**config.mk**
```make
export PLATFORM = asap7
export DESIGN_NAME = uart_rx_fifo
export DESIGN_NICKNAME = d
export VERILOG_FILES = /design/src/rtl/uart_rx_fifo.sv
export SDC_FILE = /design/constraint.sdc
export NUM_CORES = 1
export LEC_CHECK = 0
export BUFFER_PORTS_ARGS = -buffer_cell BUFx2_ASAP7_75t_R
export CORE_ASPECT_RATIO = 0.7
export CORE_MARGIN = 0.5
export CORE_UTILIZATION = 25
export CORNER = TC
export DETAILED_ROUTE_END_ITERATION = 10
export GPL_ROUTABILITY_DRIVEN = 0
export PLACE_DENSITY_LB_ADDON = 0.15
export SYNTH_ARGS = -nofsm -noshare
export SYNTH_HDL_FRONTEND = slang
export SYNTH_SLANG_ARGS = --single-unit
export TNS_END_PERCENT = 100
```
**constraint.sdc**
```tcl
# times in ps, capacitances in fF
create_clock -name clock -period 819 [get_ports clock]
set_input_delay 122.85 -clock clock [delete_from_list [all_inputs] [get_ports clock]]
set_output_delay 122.85 -clock clock [all_outputs]
set_load 5 [all_outputs]
```
**src/rtl/uart_rx_fifo.sv**
```systemverilog
// uart_rx_fifo: oversampling UART receiver with a show-ahead receive FIFO.
// Ports:
//   clock, reset          system clock; synchronous active-low reset
//   baud_div              oversample tick every baud_div+1 clocks
//   parity, width, stop2  frame format, latched at start-bit detection
//   in                    async serial line, idle high
//   rx_ready              consumer pops the head entry when rx_valid
//   clear_overflow        clears the sticky overflow flag
//   rx_valid, rx_data, rx_error_parity, rx_error_stop, rx_break
//                         head entry of the FIFO (all zero when empty)
//   overflow              sticky: a completed frame was dropped on a full FIFO
//   busy                  receiver is inside a frame or waiting out a break
//   level                 FIFO occupancy
module uart_rx_fifo #(
  parameter int unsigned DATA_MAX   = 16,
  parameter int unsigned OVERSAMPLE = 8,
  parameter int unsigned FIFO_DEPTH = 4,
  parameter int unsigned DIV_WIDTH  = 16
) (
  input  logic                             clock,
  input  logic                             reset,
  input  logic [DIV_WIDTH-1:0]             baud_div,
  input  logic [1:0]                       parity,
  input  logic [$clog2(DATA_MAX+1)-1:0]    width,
  input  logic                             stop2,
  input  logic                             in,
  input  logic                             rx_ready,
  input  logic                             clear_overflow,
  output logic                             rx_valid,
  output logic [DATA_MAX-1:0]              rx_data,
  output logic                             rx_error_parity,
  output logic                             rx_error_stop,
  output logic                             rx_break,
  output logic                             overflow,
  output logic                             busy,
  output logic [$clog2(FIFO_DEPTH+1)-1:0]  level
);

  localparam int unsigned WID_W   = $clog2(DATA_MAX + 1);
  localparam int unsigned IDX_W   = $clog2(DATA_MAX);
  localparam int unsigned N_W     = $clog2(OVERSAMPLE);
  localparam int unsigned PTR_W   = $clog2(FIFO_DEPTH);
  localparam int unsigned LVL_W   = $clog2(FIFO_DEPTH + 1);
  localparam int unsigned ENTRY_W = DATA_MAX + 3;
  localparam int unsigned M       = OVERSAMPLE / 2;

  localparam logic [N_W-1:0] N_V0   = N_W'(M - 1);
  localparam logic [N_W-1:0] N_V1   = N_W'(M);
  localparam logic [N_W-1:0] N_DEC  = N_W'(M + 1);
  localparam logic [N_W-1:0] N_LAST = N_W'(OVERSAMPLE - 1);

  typedef enum logic [2:0] {IDLE, START, DATA, PARITY, STOP1, STOP2, BRKWAIT} state_t;

  state_t               state, state_nx;
  logic [DIV_WIDTH-1:0] cnt;
  logic                 tick, s1, s_in, armed;
  logic [N_W-1:0]       n;
  logic                 v0, v1, bit_maj, dec, wrap, start_det;
  logic [WID_W-1:0]     bit_cnt, wid_l, wid_eff;
  logic [DATA_MAX-1:0]  data_r;
  logic                 acc, perr, stop1_bit, par_en_l, par_odd_l, stop2_l;
  logic                 push, brk_c, serr_c;

  logic [ENTRY_W-1:0]   mem [FIFO_DEPTH];
  logic [ENTRY_W-1:0]   head;
  logic [PTR_W-1:0]     wr_ptr, rd_ptr;
  logic [LVL_W-1:0]     level_nx;
  logic                 pop, full, do_write, drop;

  // Baud tick: counter 0..baud_div, tick on the terminal count.
  assign tick = (cnt == baud_div);
  always_ff @(posedge clock) begin
    if (!reset)    cnt <= '0;
    else if (tick) cnt <= '0;
    else           cnt <= cnt + DIV_WIDTH'(1);
  end

  // Two-flop synchroniser; armed blocks start detection until the line has been seen idle.
  always_ff @(posedge clock) begin
    if (!reset) begin
      s1    <= 1'b1;
      s_in  <= 1'b1;
      armed <= 1'b0;
    end else begin
      s1   <= in;
      s_in <= s1;
      if (tick && s_in) armed <= 1'b1;
    end
  end

  assign bit_maj   = (v0 & v1) | (v0 & s_in) | (v1 & s_in);
  assign dec       = tick && (n == N_DEC);
  assign wrap      = tick && (n == N_LAST);
  assign start_det = tick && armed && !s_in;
  assign wid_eff   = (width == '0 || width > WID_W'(DATA_MAX)) ? WID_W'(DATA_MAX) : width;

  // Break/stop error for the push decision; in STOP1 without stop2 the first-stop term drops out.
  assign brk_c  = (data_r == '0) && !bit_maj && (!stop2_l || !stop1_bit);
  assign serr_c = !bit_maj || (stop2_l && !stop1_bit);

  // FSM state register.
  always_ff @(posedge clock) begin
    if (!reset) state <= IDLE;
    else        state <= state_nx;
  end

  // FSM next state and push strobe.
  always_comb begin
    state_nx = state;
    push     = 1'b0;
    case (state)
      IDLE:    if (start_det) state_nx = START;
      START: begin
        if (dec && bit_maj) state_nx = IDLE;
        else if (wrap)      state_nx = DATA;
      end
      DATA:    if (wrap && bit_cnt == wid_l) state_nx = par_en_l ? PARITY : STOP1;
      PARITY:  if (wrap) state_nx = STOP1;
      STOP1: begin
        if (dec && !stop2_l) begin
          push     = 1'b1;
          state_nx = brk_c ? BRKWAIT : IDLE;
        end else if (wrap && stop2_l) begin
          state_nx = STOP2;
        end
      end
      STOP2: begin
        if (dec) begin
          push     = 1'b1;
          state_nx = brk_c ? BRKWAIT : IDLE;
        end
      end
      BRKWAIT: if (tick && s_in) state_nx = IDLE;
      default: state_nx = IDLE;
    endcase
  end

  // Sample index, votes, shift-in and frame-format latch.
  always_ff @(posedge clock) begin
    if (!reset) begin
      n         <= '0;
      v0        <= 1'b1;
      v1        <= 1'b1;
      bit_cnt   <= '0;
      data_r    <= '0;
      acc       <= 1'b0;
      perr      <= 1'b0;
      stop1_bit <= 1'b1;
      wid_l     <= '0;
      par_en_l  <= 1'b0;
      par_odd_l <= 1'b0;
      stop2_l   <= 1'b0;
    end else if (state == IDLE) begin
      if (start_det) begin
        n         <= '0;
        bit_cnt   <= '0;
        data_r    <= '0;
        acc       <= 1'b0;
        perr      <= 1'b0;
        stop1_bit <= 1'b1;
        wid_l     <= wid_eff;
        par_en_l  <= parity[1];
        par_odd_l <= parity[0];
        stop2_l   <= stop2;
      end
    end else if (tick) begin
      n <= (n == N_LAST) ? '0 : n + N_W'(1);
      if (n == N_V0) v0 <= s_in;
      if (n == N_V1) v1 <= s_in;
      if (n == N_DEC) begin
        case (state)
          DATA: begin
            data_r[bit_cnt[IDX_W-1:0]] <= bit_maj;
            acc                        <= acc ^ bit_maj;
            bit_cnt                    <= bit_cnt + WID_W'(1);
          end
          PARITY:  perr      <= acc ^ bit_maj ^ par_odd_l;
          STOP1:   stop1_bit <= bit_maj;
          default: ;
        endcase
      end
    end
  end

  assign busy = (state != IDLE);

  // Receive FIFO: a push into a full FIFO only lands if the head is popped in the same cycle.
  assign pop      = rx_valid && rx_ready;
  assign full     = (level == LVL_W'(FIFO_DEPTH));
  assign do_write = push && (!full || pop);
  assign drop     = push && full && !pop;

  always_comb begin
    level_nx = level;
    case ({do_write, pop})
      2'b10:   level_nx = level + LVL_W'(1);
      2'b01:   level_nx = level - LVL_W'(1);
      default: level_nx = level;
    endcase
  end

  // Storage array; contents are don't-care while unoccupied.
  always_ff @(posedge clock) begin
    if (do_write) mem[wr_ptr] <= {brk_c, serr_c, perr, data_r};
  end

  always_ff @(posedge clock) begin
    if (!reset) begin
      wr_ptr   <= '0;
      rd_ptr   <= '0;
      level    <= '0;
      rx_valid <= 1'b0;
      overflow <= 1'b0;
    end else begin
      if (do_write) wr_ptr <= wr_ptr + PTR_W'(1);
      if (pop)      rd_ptr <= rd_ptr + PTR_W'(1);
      level    <= level_nx;
      rx_valid <= (level_nx != '0);
      if (drop)                overflow <= 1'b1;
      else if (clear_overflow) overflow <= 1'b0;
    end
  end

  // Show-ahead head outputs, forced to zero when empty.
  assign head            = mem[rd_ptr];
  assign rx_data         = rx_valid ? head[DATA_MAX-1:0] : '0;
  assign rx_error_parity = rx_valid && head[DATA_MAX];
  assign rx_error_stop   = rx_valid && head[DATA_MAX+1];
  assign rx_break        = rx_valid && head[DATA_MAX+2];

endmodule

```
==> flow_summary.toml, run 1 <==
[synth]
synth_ff_type = "DFFHQNx1"
async_reset_ff_share_pct = 0
synthTopCellsByCount = "DFFHQNx1 (146), NAND2x1 (94), AOI21x1 (75)"
syn_avg_cell_area_um2 = 0.129
synth_top_cell_area_share_pct = 38.9
synth_cell_types = 33
synth.largest_area_cell = "DFFHQNx1"
syn_nets = 876
synth-seq-area-share_pct = 38.9
ys_ff_latch = 146
synthesis.area_um2 = 110
synth_area_leaders = "DFFHQNx1 (39%), AOI21x1 (8.0%), NAND2x1 (7.5%), AND2x2 (5.9%), OA21x2 (5.4%)"
netlist_instances = 847
synth-warning-count = 1
yosysMostFrequentCell = "DFFHQNx1"

[drt]
dr.pass1.iters = 2
wl_m2_um = 1320
wl_um = 2490
vias = 7287
wl_m3_um = 1000
wl_m4_um = 116
drc = 0
final_antenna_net_count = 0
drt-initial-drc-count = 83
wire_per_inst_um = 2.47
via_per_inst = 7.22

[placement]
hpwlAfterDp_um = 1700
io_buffers = 53
placed_area_um2 = 113

[floorplan]
rows = 64
start_util_pct = 25.4
ioPinCount = 54
die_y_um = 18.5
fp.dieW_um = 26.0
dieArea_um2 = 482
core_area_um2 = 431

[grt]
grt_max_degree = 44
first_global_vias = 6556
gr-total-overflow = 0
grt.total_usage_pct = 6.44
grt_pass1_wl_um = 3790

[flow_run]
cap_violations = 0

[sta]
rsz0062_at_grt = "no"
tns_ps = 0
worstMarginPinSlew_ps = 217
timing.hold.ws_ps = 45.9
hold_viol_final = 0
slew_violations = 0
fmax_mhz = 1790
setup_violations = 0
skew_ps = 6.88
slew_headroom_pct = 32.3
min_period_ps = 558
finalCritPeriodShare_pct = 68.1

[power]
p_leak_uw = 0.124
total_power_uw = 628
power_density_mw_per_mm2 = 5190
irDropWorstVdd_mv = 1.97

[setup_path]
worst_ep_required_time_ps = 696
crit_chain = "BUFx3 -> NAND2x1 -> OA211x2 -> OA21x2 -> BUFx2"
rr_endpoint = "bit_cnt[3]$_SDFFE_PN0P_"
path_buf_inv = 2
worstSetupPathType = "register to primary output"
r2r_cells = 7
end_kind = "primary output"
timing.rr.start = "state[0]$_SDFFE_PN0P_"
critical-path-top-delay-family = "flip-flops"
worst-path-max-fanout = 43
r2r_setup_slack_ps = 342
cp.arrival_ps = 435
cpMaxStageDelayCell = "DFFHQNx2"
critPathMaxStageDelay_ps = 136
worstSetupStartpointType = "register"

[final_layout]
drive_above_1_share_pct = 35.6
post-route-util_pct = 28.1
area_growth_pct = 10.5
n_antenna_cell = 0
nNetsFinal = 897
design_area_um2 = 121

[cts]
post_cts.repair.setup_buffers = 0
cts_buffers = 17
clk_pin_slew_worst_paths_ps = 13
hold_buffers = 0
cts_tree = "built"
root_buffer = "BUFx8"
clkLatencyLatePin_ps = 80
post_cts_resized = 0
cts_buffer_depth = 2
htree_levels = 4
clock-sinks = 146

[min_path]
hold_depth = 1
hold_class = "register to register"
hold_end = "s_in$_SDFF_PN1_"
min_from = "s1$_SDFF_PN1_"

[status]
outcome = "finished, final reports clean"
==> power by group <==
part | switching, µW | internal [µW] | leakage (µW) | total (µW)
logic | 59.8 | 52.5 | 0.0801 | 112
clock network | 96.8 | 194 | 0.0120 | 291
registers | 6.14 | 218 | 0.0316 | 224
==> worst max path at each step <==
stage,from,end,slack [ps],depth (start not counted)
after global placement,baud_div[2],mem[0][17]$_DFFE_PP_,304,8
after CTS,register,rx_data[13],257,4
after floorplan,baud_div[2],mem[0][10]$_DFFE_PP_,406,9
after global routing,register,rx_data[12],242,5
after detailed placement,baud_div[2],mem[0][17]$_DFFE_PP_,302,8
final,register,rx_data[13],261,5
==> worst reg2reg max path, stage by stage (launching register included) <==
cell      delay (ps)
DFFHQNx1          75
AND3x1           104
INVx1             68
NAND2x1           34
AND5x1           108
AND3x1            47
INVx1             11
AOI21x1           12
==> state kept, by name (all words and copies together), names as in the netlist, 3 cells and up, named ones only <==
| name | cells |
|---|---|
| wid_l | 5 |
| cnt | 16 |
| data_r | 16 |
| n | 3 |
| mem | 76 |
| bit_cnt | 5 |
| level | 3 |
| state | 3 |
==> per-stage QoR <==
step | std cells | setup slack, ps
6_report | 1009 | 261
5_1_grt | 1009 | 242
2_1_floorplan | 847 | 406
3_3_place_gp | 977 | 304
4_1_cts | 1009 | 257
3_5_place_dp | 977 | 302
==> cell families after synthesis <==
group / after synthesis / synth area share (%)
buf+inv: 118 / 6.40
compound gates: 241 / 24.3
flops: 146 / 38.9
fa+ha+maj: 1 / 0.120
simple gates: 312 / 26.1
xor+xnor: 29 / 4.25
==> layout by cell type (no fill, tap or decap), types with 11 or more instances in the layout <==
master	netlist	final
AO21x1	44	44
AND2x2	74	74
OA211x2	45	45
OR2x2	14	14
BUFx2	44	54
OA21x2	58	58
NAND2x1	94	94
OR3x1	26	26
INVx1	65	65
DFFHQNx1	146	145
AND3x1	38	38
AND4x1	11	11
XNOR2x2	24	24
OR4x1	23	23
AOI21x1	75	75
BUFx16f	0	16
NOR2x1	17	17
==> layout make-up <==
cell class	count	area (µm²)
multi-input combinational	583	59.9
timing repair buffer	55	4.04
clock inverter	4	0.292
tap	128	3.73
inverter	65	2.84
fill	1936	310
sequential	146	42.6
clock buffer	28	7.54
==> metal layers <==
layer | part of all wire [%] | track usage [%]
M7 | 0 | 0
M2 | 53 | 18.1
M6 | 0 | 0
M5 | 1.9 | 1.36
M4 | 4.7 | 2.15
M3 | 40 | 10.2
No activity file was read; power rests on OpenSTA's default activity.
==> run 2, diff against run 1 <==
--- a/config.mk
+++ b/config.mk
@@ -5,6 +5,7 @@
 export SDC_FILE = /design/constraint.sdc
 export NUM_CORES = 1
 export LEC_CHECK = 0
+export ABC_AREA = 1
 export BUFFER_PORTS_ARGS = -buffer_cell BUFx2_ASAP7_75t_R
 export CORE_ASPECT_RATIO = 0.7
 export CORE_MARGIN = 0.5
==> constraint.sdc (replaced) <==
# times in ps, capacitances in fF
create_clock -name clock -period 480 [get_ports clock]
set_input_delay 72 -clock clock [delete_from_list [all_inputs] [get_ports clock]]
set_output_delay 72 -clock clock [all_outputs]
set_load 5 [all_outputs]
==> run 2 against run 1 <==
Count of clock-buffer cells in the layout shrank 5. Synthesized cell count is 7.8% higher. Synthesized area rose by 6.6%. Core utilization shrank 0.21 points. Worst hold slack lost 29 ps. Sequential power up 70%. Design area is 5.7% higher. Register-to-register slack got worse by 270 ps. Via count is 4.3% higher. Routed wire length grew 0.28%. Critical endpoint is now rx_data[9]. Largest cell class unchanged.
==> flow_summary.toml, run 2 <==
[floorplan]
core_area_um2 = 459
fp.dieW_um = 26.8
ioPinCount = 54
die_y_um = 19.1
start_util_pct = 25.4
rows = 66
dieArea_um2 = 512

[power]
p_leak_uw = 0.124
irDropWorstVdd_mv = 2.89
power_density_mw_per_mm2 = 8300

[sta]
min_period_ps = 410
worstMarginPinSlew_ps = 175
skew_ps = 7.65
tns_ps = 0
timing.hold.ws_ps = 17.3
fmax_mhz = 2440
hold_viol_final = 0
slew_violations = 0
slew_headroom_pct = 45.2
setup_violations = 0
finalCritPeriodShare_pct = 85.4
rsz0062_at_grt = "no"

[setup_path]
critical-path-top-delay-family = "buffers and inverters"
worst_ep_required_time_ps = 408
end_kind = "primary output"
r2r_setup_slack_ps = 76
r2r_cells = 10
rr_endpoint = "mem[3][12]$_DFFE_PP_"
timing.rr.start = "cnt[0]$_SDFF_PP0_"
path_buf_inv = 3
worstSetupStartpointType = "register"
cp.arrival_ps = 338
critPathMaxStageDelay_ps = 54
crit_chain = "INVx1 -> BUFx6f -> AO21x1 -> AO21x1 -> AOI21x1 -> BUFx2"
path_depth = 6
cp_common_cell = "AO21x1"
worstSetupPathType = "register to primary output"
cpMaxStageDelayCell = "DFFHQNx1"
cp-endpoint = "rx_data[9]"
worst-path-max-fanout = 26

[final_layout]
area_growth_pct = 9.44
final_common_cell = "AO21x1"
n_antenna_cell = 0
layoutNonFillerInstCount = 1124
nNetsFinal = 976
regMostFlops = "mem"
drive_above_1_share_pct = 25.7
final_cell_mix = "AO21x1 (149), DFFHQNx1 (146), NOR2x1 (100)"
reg.largest.list = "mem: 76 flops, cnt: 16 flops, data_r: 16 flops"
largest_reg_flops = 76

[drt]
final_antenna_net_count = 0
wire_per_inst_um = 2.22
vias = 7600
drt-initial-drc-count = 196
drc = 0
via_per_inst = 6.76
wl_um = 2500
dr.pass1.iters = 4

[placement]
dp.cells = 1094
hpwlAfterDp_um = 1730
io_buffers = 53

[synth]
synthesis.area_um2 = 117
synth-seq-area-share_pct = 36.5
yosysMostFrequentCell = "AO21x1"
synth_area_leaders = "DFFHQNx1 (36%), AO21x1 (11%), NOR2x1 (7.5%), AOI21x1 (5.5%), AND3x1 (4.3%)"
synthTopCellsByCount = "AO21x1 (149), DFFHQNx1 (146), NOR2x1 (100)"
synth_ff_type = "DFFHQNx1"
syn_nets = 942
synth_top_cell_area_share_pct = 36.5
ys_ff_latch = 146
netlist_instances = 913
synth.largest_area_cell = "DFFHQNx1"
synth-warning-count = 1
syn_avg_cell_area_um2 = 0.128
synth_cell_types = 38
async_reset_ff_share_pct = 0

[cts]
root_buffer = "BUFx8"
post_cts.repair.setup_buffers = 0
clock-sinks = 146
htree_levels = 4
clkLatencyLatePin_ps = 80
cts_tree = "built"
post_cts_resized = 0
cts_buffer_depth = 2
clk_pin_slew_worst_paths_ps = 13
hold_buffers = 0
cts_buffers = 17

[grt]
first_global_vias = 7022
gr-total-overflow = 0
grt_pass1_wl_um = 3830
grt_max_degree = 39
grt.total_usage_pct = 6.06

[flow_run]
cap_violations = 0

[min_path]
hold_class = "input port to register"
min_from = "in"

[status]
outcome = "finished, final reports clean"
## run 2: cell types whose count changed in the layout (fill, tap and decap cells not counted), moves of 21 or more
cell	previous run	this run
OA211x2	45	4
OA21x2	58	19
AO21x1	44	149
XOR2x2	5	26
NOR2x1	17	100
NAND2x1	94	57
AO21x2	0	41
AND2x2	74	12
## run 2: how the worst min path moves through the flow
| stage | to | cells past startpoint | slack [ps] |
|---|---|---|---|
| after floorplan | s_in$_SDFF_PN1_ | 1 | 46 |
| after global placement | s_in$_SDFF_PN1_ | 1 | 46 |
| after detailed placement | s_in$_SDFF_PN1_ | 1 | 47 |
| after CTS | s1$_SDFF_PN1_ | 2 | 13 |
| after global routing | s1$_SDFF_PN1_ | 2 | 14 |
| final | s1$_SDFF_PN1_ | 2 | 17 |
## run 2: where the power goes
group,internal (µW),switching [µW]
combinational,81.6,159
sequential,373,7.32
clock,273,166
## run 2: cell families (layout without fill, tap and decap cells)
kind of cell	after synthesis	after routing	synth area share, %
adders and majority gates	1	1	0.112
and+or+nand+nor	306	306	25.3
DFF	146	146	36.5
AOI/OAI and AO/OA	289	289	24.4
xor gates and xnor gates	41	41	5.71
buffers and inverters	130	175	7.98
## run 2: layout make-up
class	count	area (µm²)
Sequential cell	146	42.6
Tap cell	166	4.84
Multi-Input combinational cell	637	64.9
Clock inverter	7	0.598
Inverter	79	3.53
Clock buffer	23	6.14
Timing Repair Buffer	66	5.23
Fill cell	2157	331
## run 2: metal layers
layer | wire length, µm | up-vias | global-route usage, %
M1 | - | 3114 | -
M2 | 1300 | 4183 | 16.4
M3 | 1050 | 251 | 10.4
M4 | 104 | 52 | 1.50
M5 | 45 | 0 | 1.42
M6 | 0 | 0 | 0
M7 | 0 | - | 0
## run 2: through the flow
stage | instance area (µm²) | total power (µW) | util [%] | setup WS (ps)
after global routing | 128 | 1090 | 27.8 | 52.9
after floorplan | 117 | 581 | - | 135
after detailed placement | 121 | 635 | 26.4 | 84.8
final | 128 | 1060 | 27.8 | 70.2
after CTS | 128 | 1070 | 27.8 | 65.7
after global placement | 121 | 637 | 26.4 | 83.8
==> run 3, diff against run 2 <==
--- a/config.mk
+++ b/config.mk
@@ -5,7 +5,6 @@
 export SDC_FILE = /design/constraint.sdc
 export NUM_CORES = 1
 export LEC_CHECK = 0
-export ABC_AREA = 1
 export BUFFER_PORTS_ARGS = -buffer_cell BUFx2_ASAP7_75t_R
 export CORE_ASPECT_RATIO = 0.7
 export CORE_MARGIN = 0.5
==> run 3 against run 2 <==
Routed wire length decreased by 2.8%. Fmax fell by 4.6%. Die area fell by 6.0%. Critical endpoint is now rx_data[3].
==> flow_summary.toml, run 3 (same netlist as run 1, synthesis figures left out) <==
[drt]
vias = 7281
wl_m2_um = 1280
wl_m3_um = 989
wl_um = 2430
wire_per_inst_um = 2.37
drc = 0
wl_m4_um = 103
final_antenna_net_count = 0
via_per_inst = 7.10
drt-initial-drc-count = 127
dr.pass1.iters = 3

[cts]
clk_pin_slew_worst_paths_ps = 14
cts_buffers = 17
post_cts_resized = 0
hold_buffers = 0
post_cts.repair.setup_buffers = 0
cts_buffer_depth = 2
root_buffer = "BUFx8"
cts_tree = "built"
clkLatencyLatePin_ps = 80
htree_levels = 4
clock-sinks = 146

[sta]
layout_setup_ws_ps = 50.6
tns_ps = 0
min_period_ps = 429
finalCritPeriodShare_pct = 89.4
rsz0062_at_grt = "no"
skew_ps = 6.51
worstMarginPinSlew_ps = 142
fmax_mhz = 2330
slew_headroom_pct = 55.8
setup_violations = 0
slew_violations = 0
timing.hold.ws_ps = 16.2
hold_viol_final = 0

[final_layout]
area_growth_pct = 12.2
post-route-util_pct = 28.5
final_common_cell = "DFFHQNx1"
drive_above_1_share_pct = 36.9
regMostFlops = "mem"
multi_input_area_um2 = 59.9
largest_reg_flops = 76
n_antenna_cell = 0
nNetsFinal = 914
regArea_um2 = 42.6
reg.largest.list = "mem: 76 flops, cnt: 16 flops, data_r: 16 flops"
final_cell_mix = "DFFHQNx1 (145), NAND2x1 (94), AOI21x1 (75)"
fillers = 1953

[floorplan]
die_y_um = 18.5
core_area_um2 = 431
start_util_pct = 25.4
rows = 64
ioPinCount = 54
fp.dieW_um = 26.0
dieArea_um2 = 482

[grt]
gr-total-overflow = 0
grt.total_usage_pct = 6.28
grt_pass1_wl_um = 3690
first_global_vias = 6491
grt_max_degree = 38

[setup_path]
path_buf_inv = 3
r2r_cells = 9
worst-path-max-fanout = 20
end_kind = "primary output"
critPathMaxStageDelay_ps = 69
worstSetupStartpointType = "register"
worst_ep_required_time_ps = 408
r2r_setup_slack_ps = 78
worstSetupPathType = "register to primary output"
rr_endpoint = "mem[1][17]$_DFFE_PP_"
timing.rr.start = "cnt[0]$_SDFF_PP0_"
cp.arrival_ps = 357
cp-endpoint = "rx_data[3]"
path_depth = 5
cpMaxStageDelayCell = "OA211x2"
crit_chain = "BUFx3 -> INVx1 -> OA211x2 -> OA21x2 -> BUFx2"
critical-path-top-delay-family = "buffers and inverters"

[power]
power_density_mw_per_mm2 = 8850
irDropWorstVdd_mv = 3.01
p_leak_uw = 0.128

[flow_run]
cap_violations = 0

[status]
outcome = "finished, final reports clean"

[min_path]
hold_class = "input port to register"

[placement]
hpwlAfterDp_um = 1730
io_buffers = 53
pre_cts_ws_ps = 68.2
-- run 3: power breakdown --
group | switching [µW] | internal [µW] | total [µW]
registers | 9.00 | 372 | 381
clock network | 182 | 330 | 512
logic | 105 | 89.9 | 195
total | 295 | 792 | 1090
-- run 3: worst min path at each step --
stage,from,endpoint,slack (ps),cells after the start
2_1_floorplan,s1$_SDFF_PN1_,s_in$_SDFF_PN1_,46,1
3_3_place_gp,s1$_SDFF_PN1_,s_in$_SDFF_PN1_,46,1
3_5_place_dp,s1$_SDFF_PN1_,s_in$_SDFF_PN1_,46,1
4_1_cts,in,s1$_SDFF_PN1_,11,2
5_1_grt,in,s1$_SDFF_PN1_,12,2
6_report,in,s1$_SDFF_PN1_,16,2
-- run 3: metal layers --
metal	global-route usage [%]	part of all wire, %	vias up
M1	-	-	2977
M6	0	0	0
M5	1.77	2.3	2
M2	17.6	53	4017
M7	0	0	-
M3	9.93	41	218
M4	1.79	4.2	67
-- run 3: worst reg2reg max path: cells and delay by family (launching register included) --
| family | cells | stage delay [ps] |
|---|---|---|
| buffers and inverters | 2 | 69 |
| flip-flops | 1 | 74 |
| AND/OR/NAND/NOR | 5 | 175 |
| AO/OA/AOI/OAI | 1 | 24 |
| XOR/XNOR | 1 | 45 |
-- run 3: cell type report --
type,instances,area share (%)
Multi-Input combinational cell,583,48.8
Sequential cell,146,34.7
Clock buffer,23,5.81
Timing Repair Buffer,72,4.64
Tap cell,128,3.04
Inverter,65,2.31
Clock inverter,9,0.759
-- run 3: metrics by stage --
stage | instances | total power [µW] | instance area (µm²)
floorplan | 847 | 557 | 110
global placement | 994 | 589 | 115
detailed placement | 994 | 586 | 115
CTS | 1026 | 1100 | 123
global route | 1026 | 1120 | 123
finish | 1026 | 1090 | 123
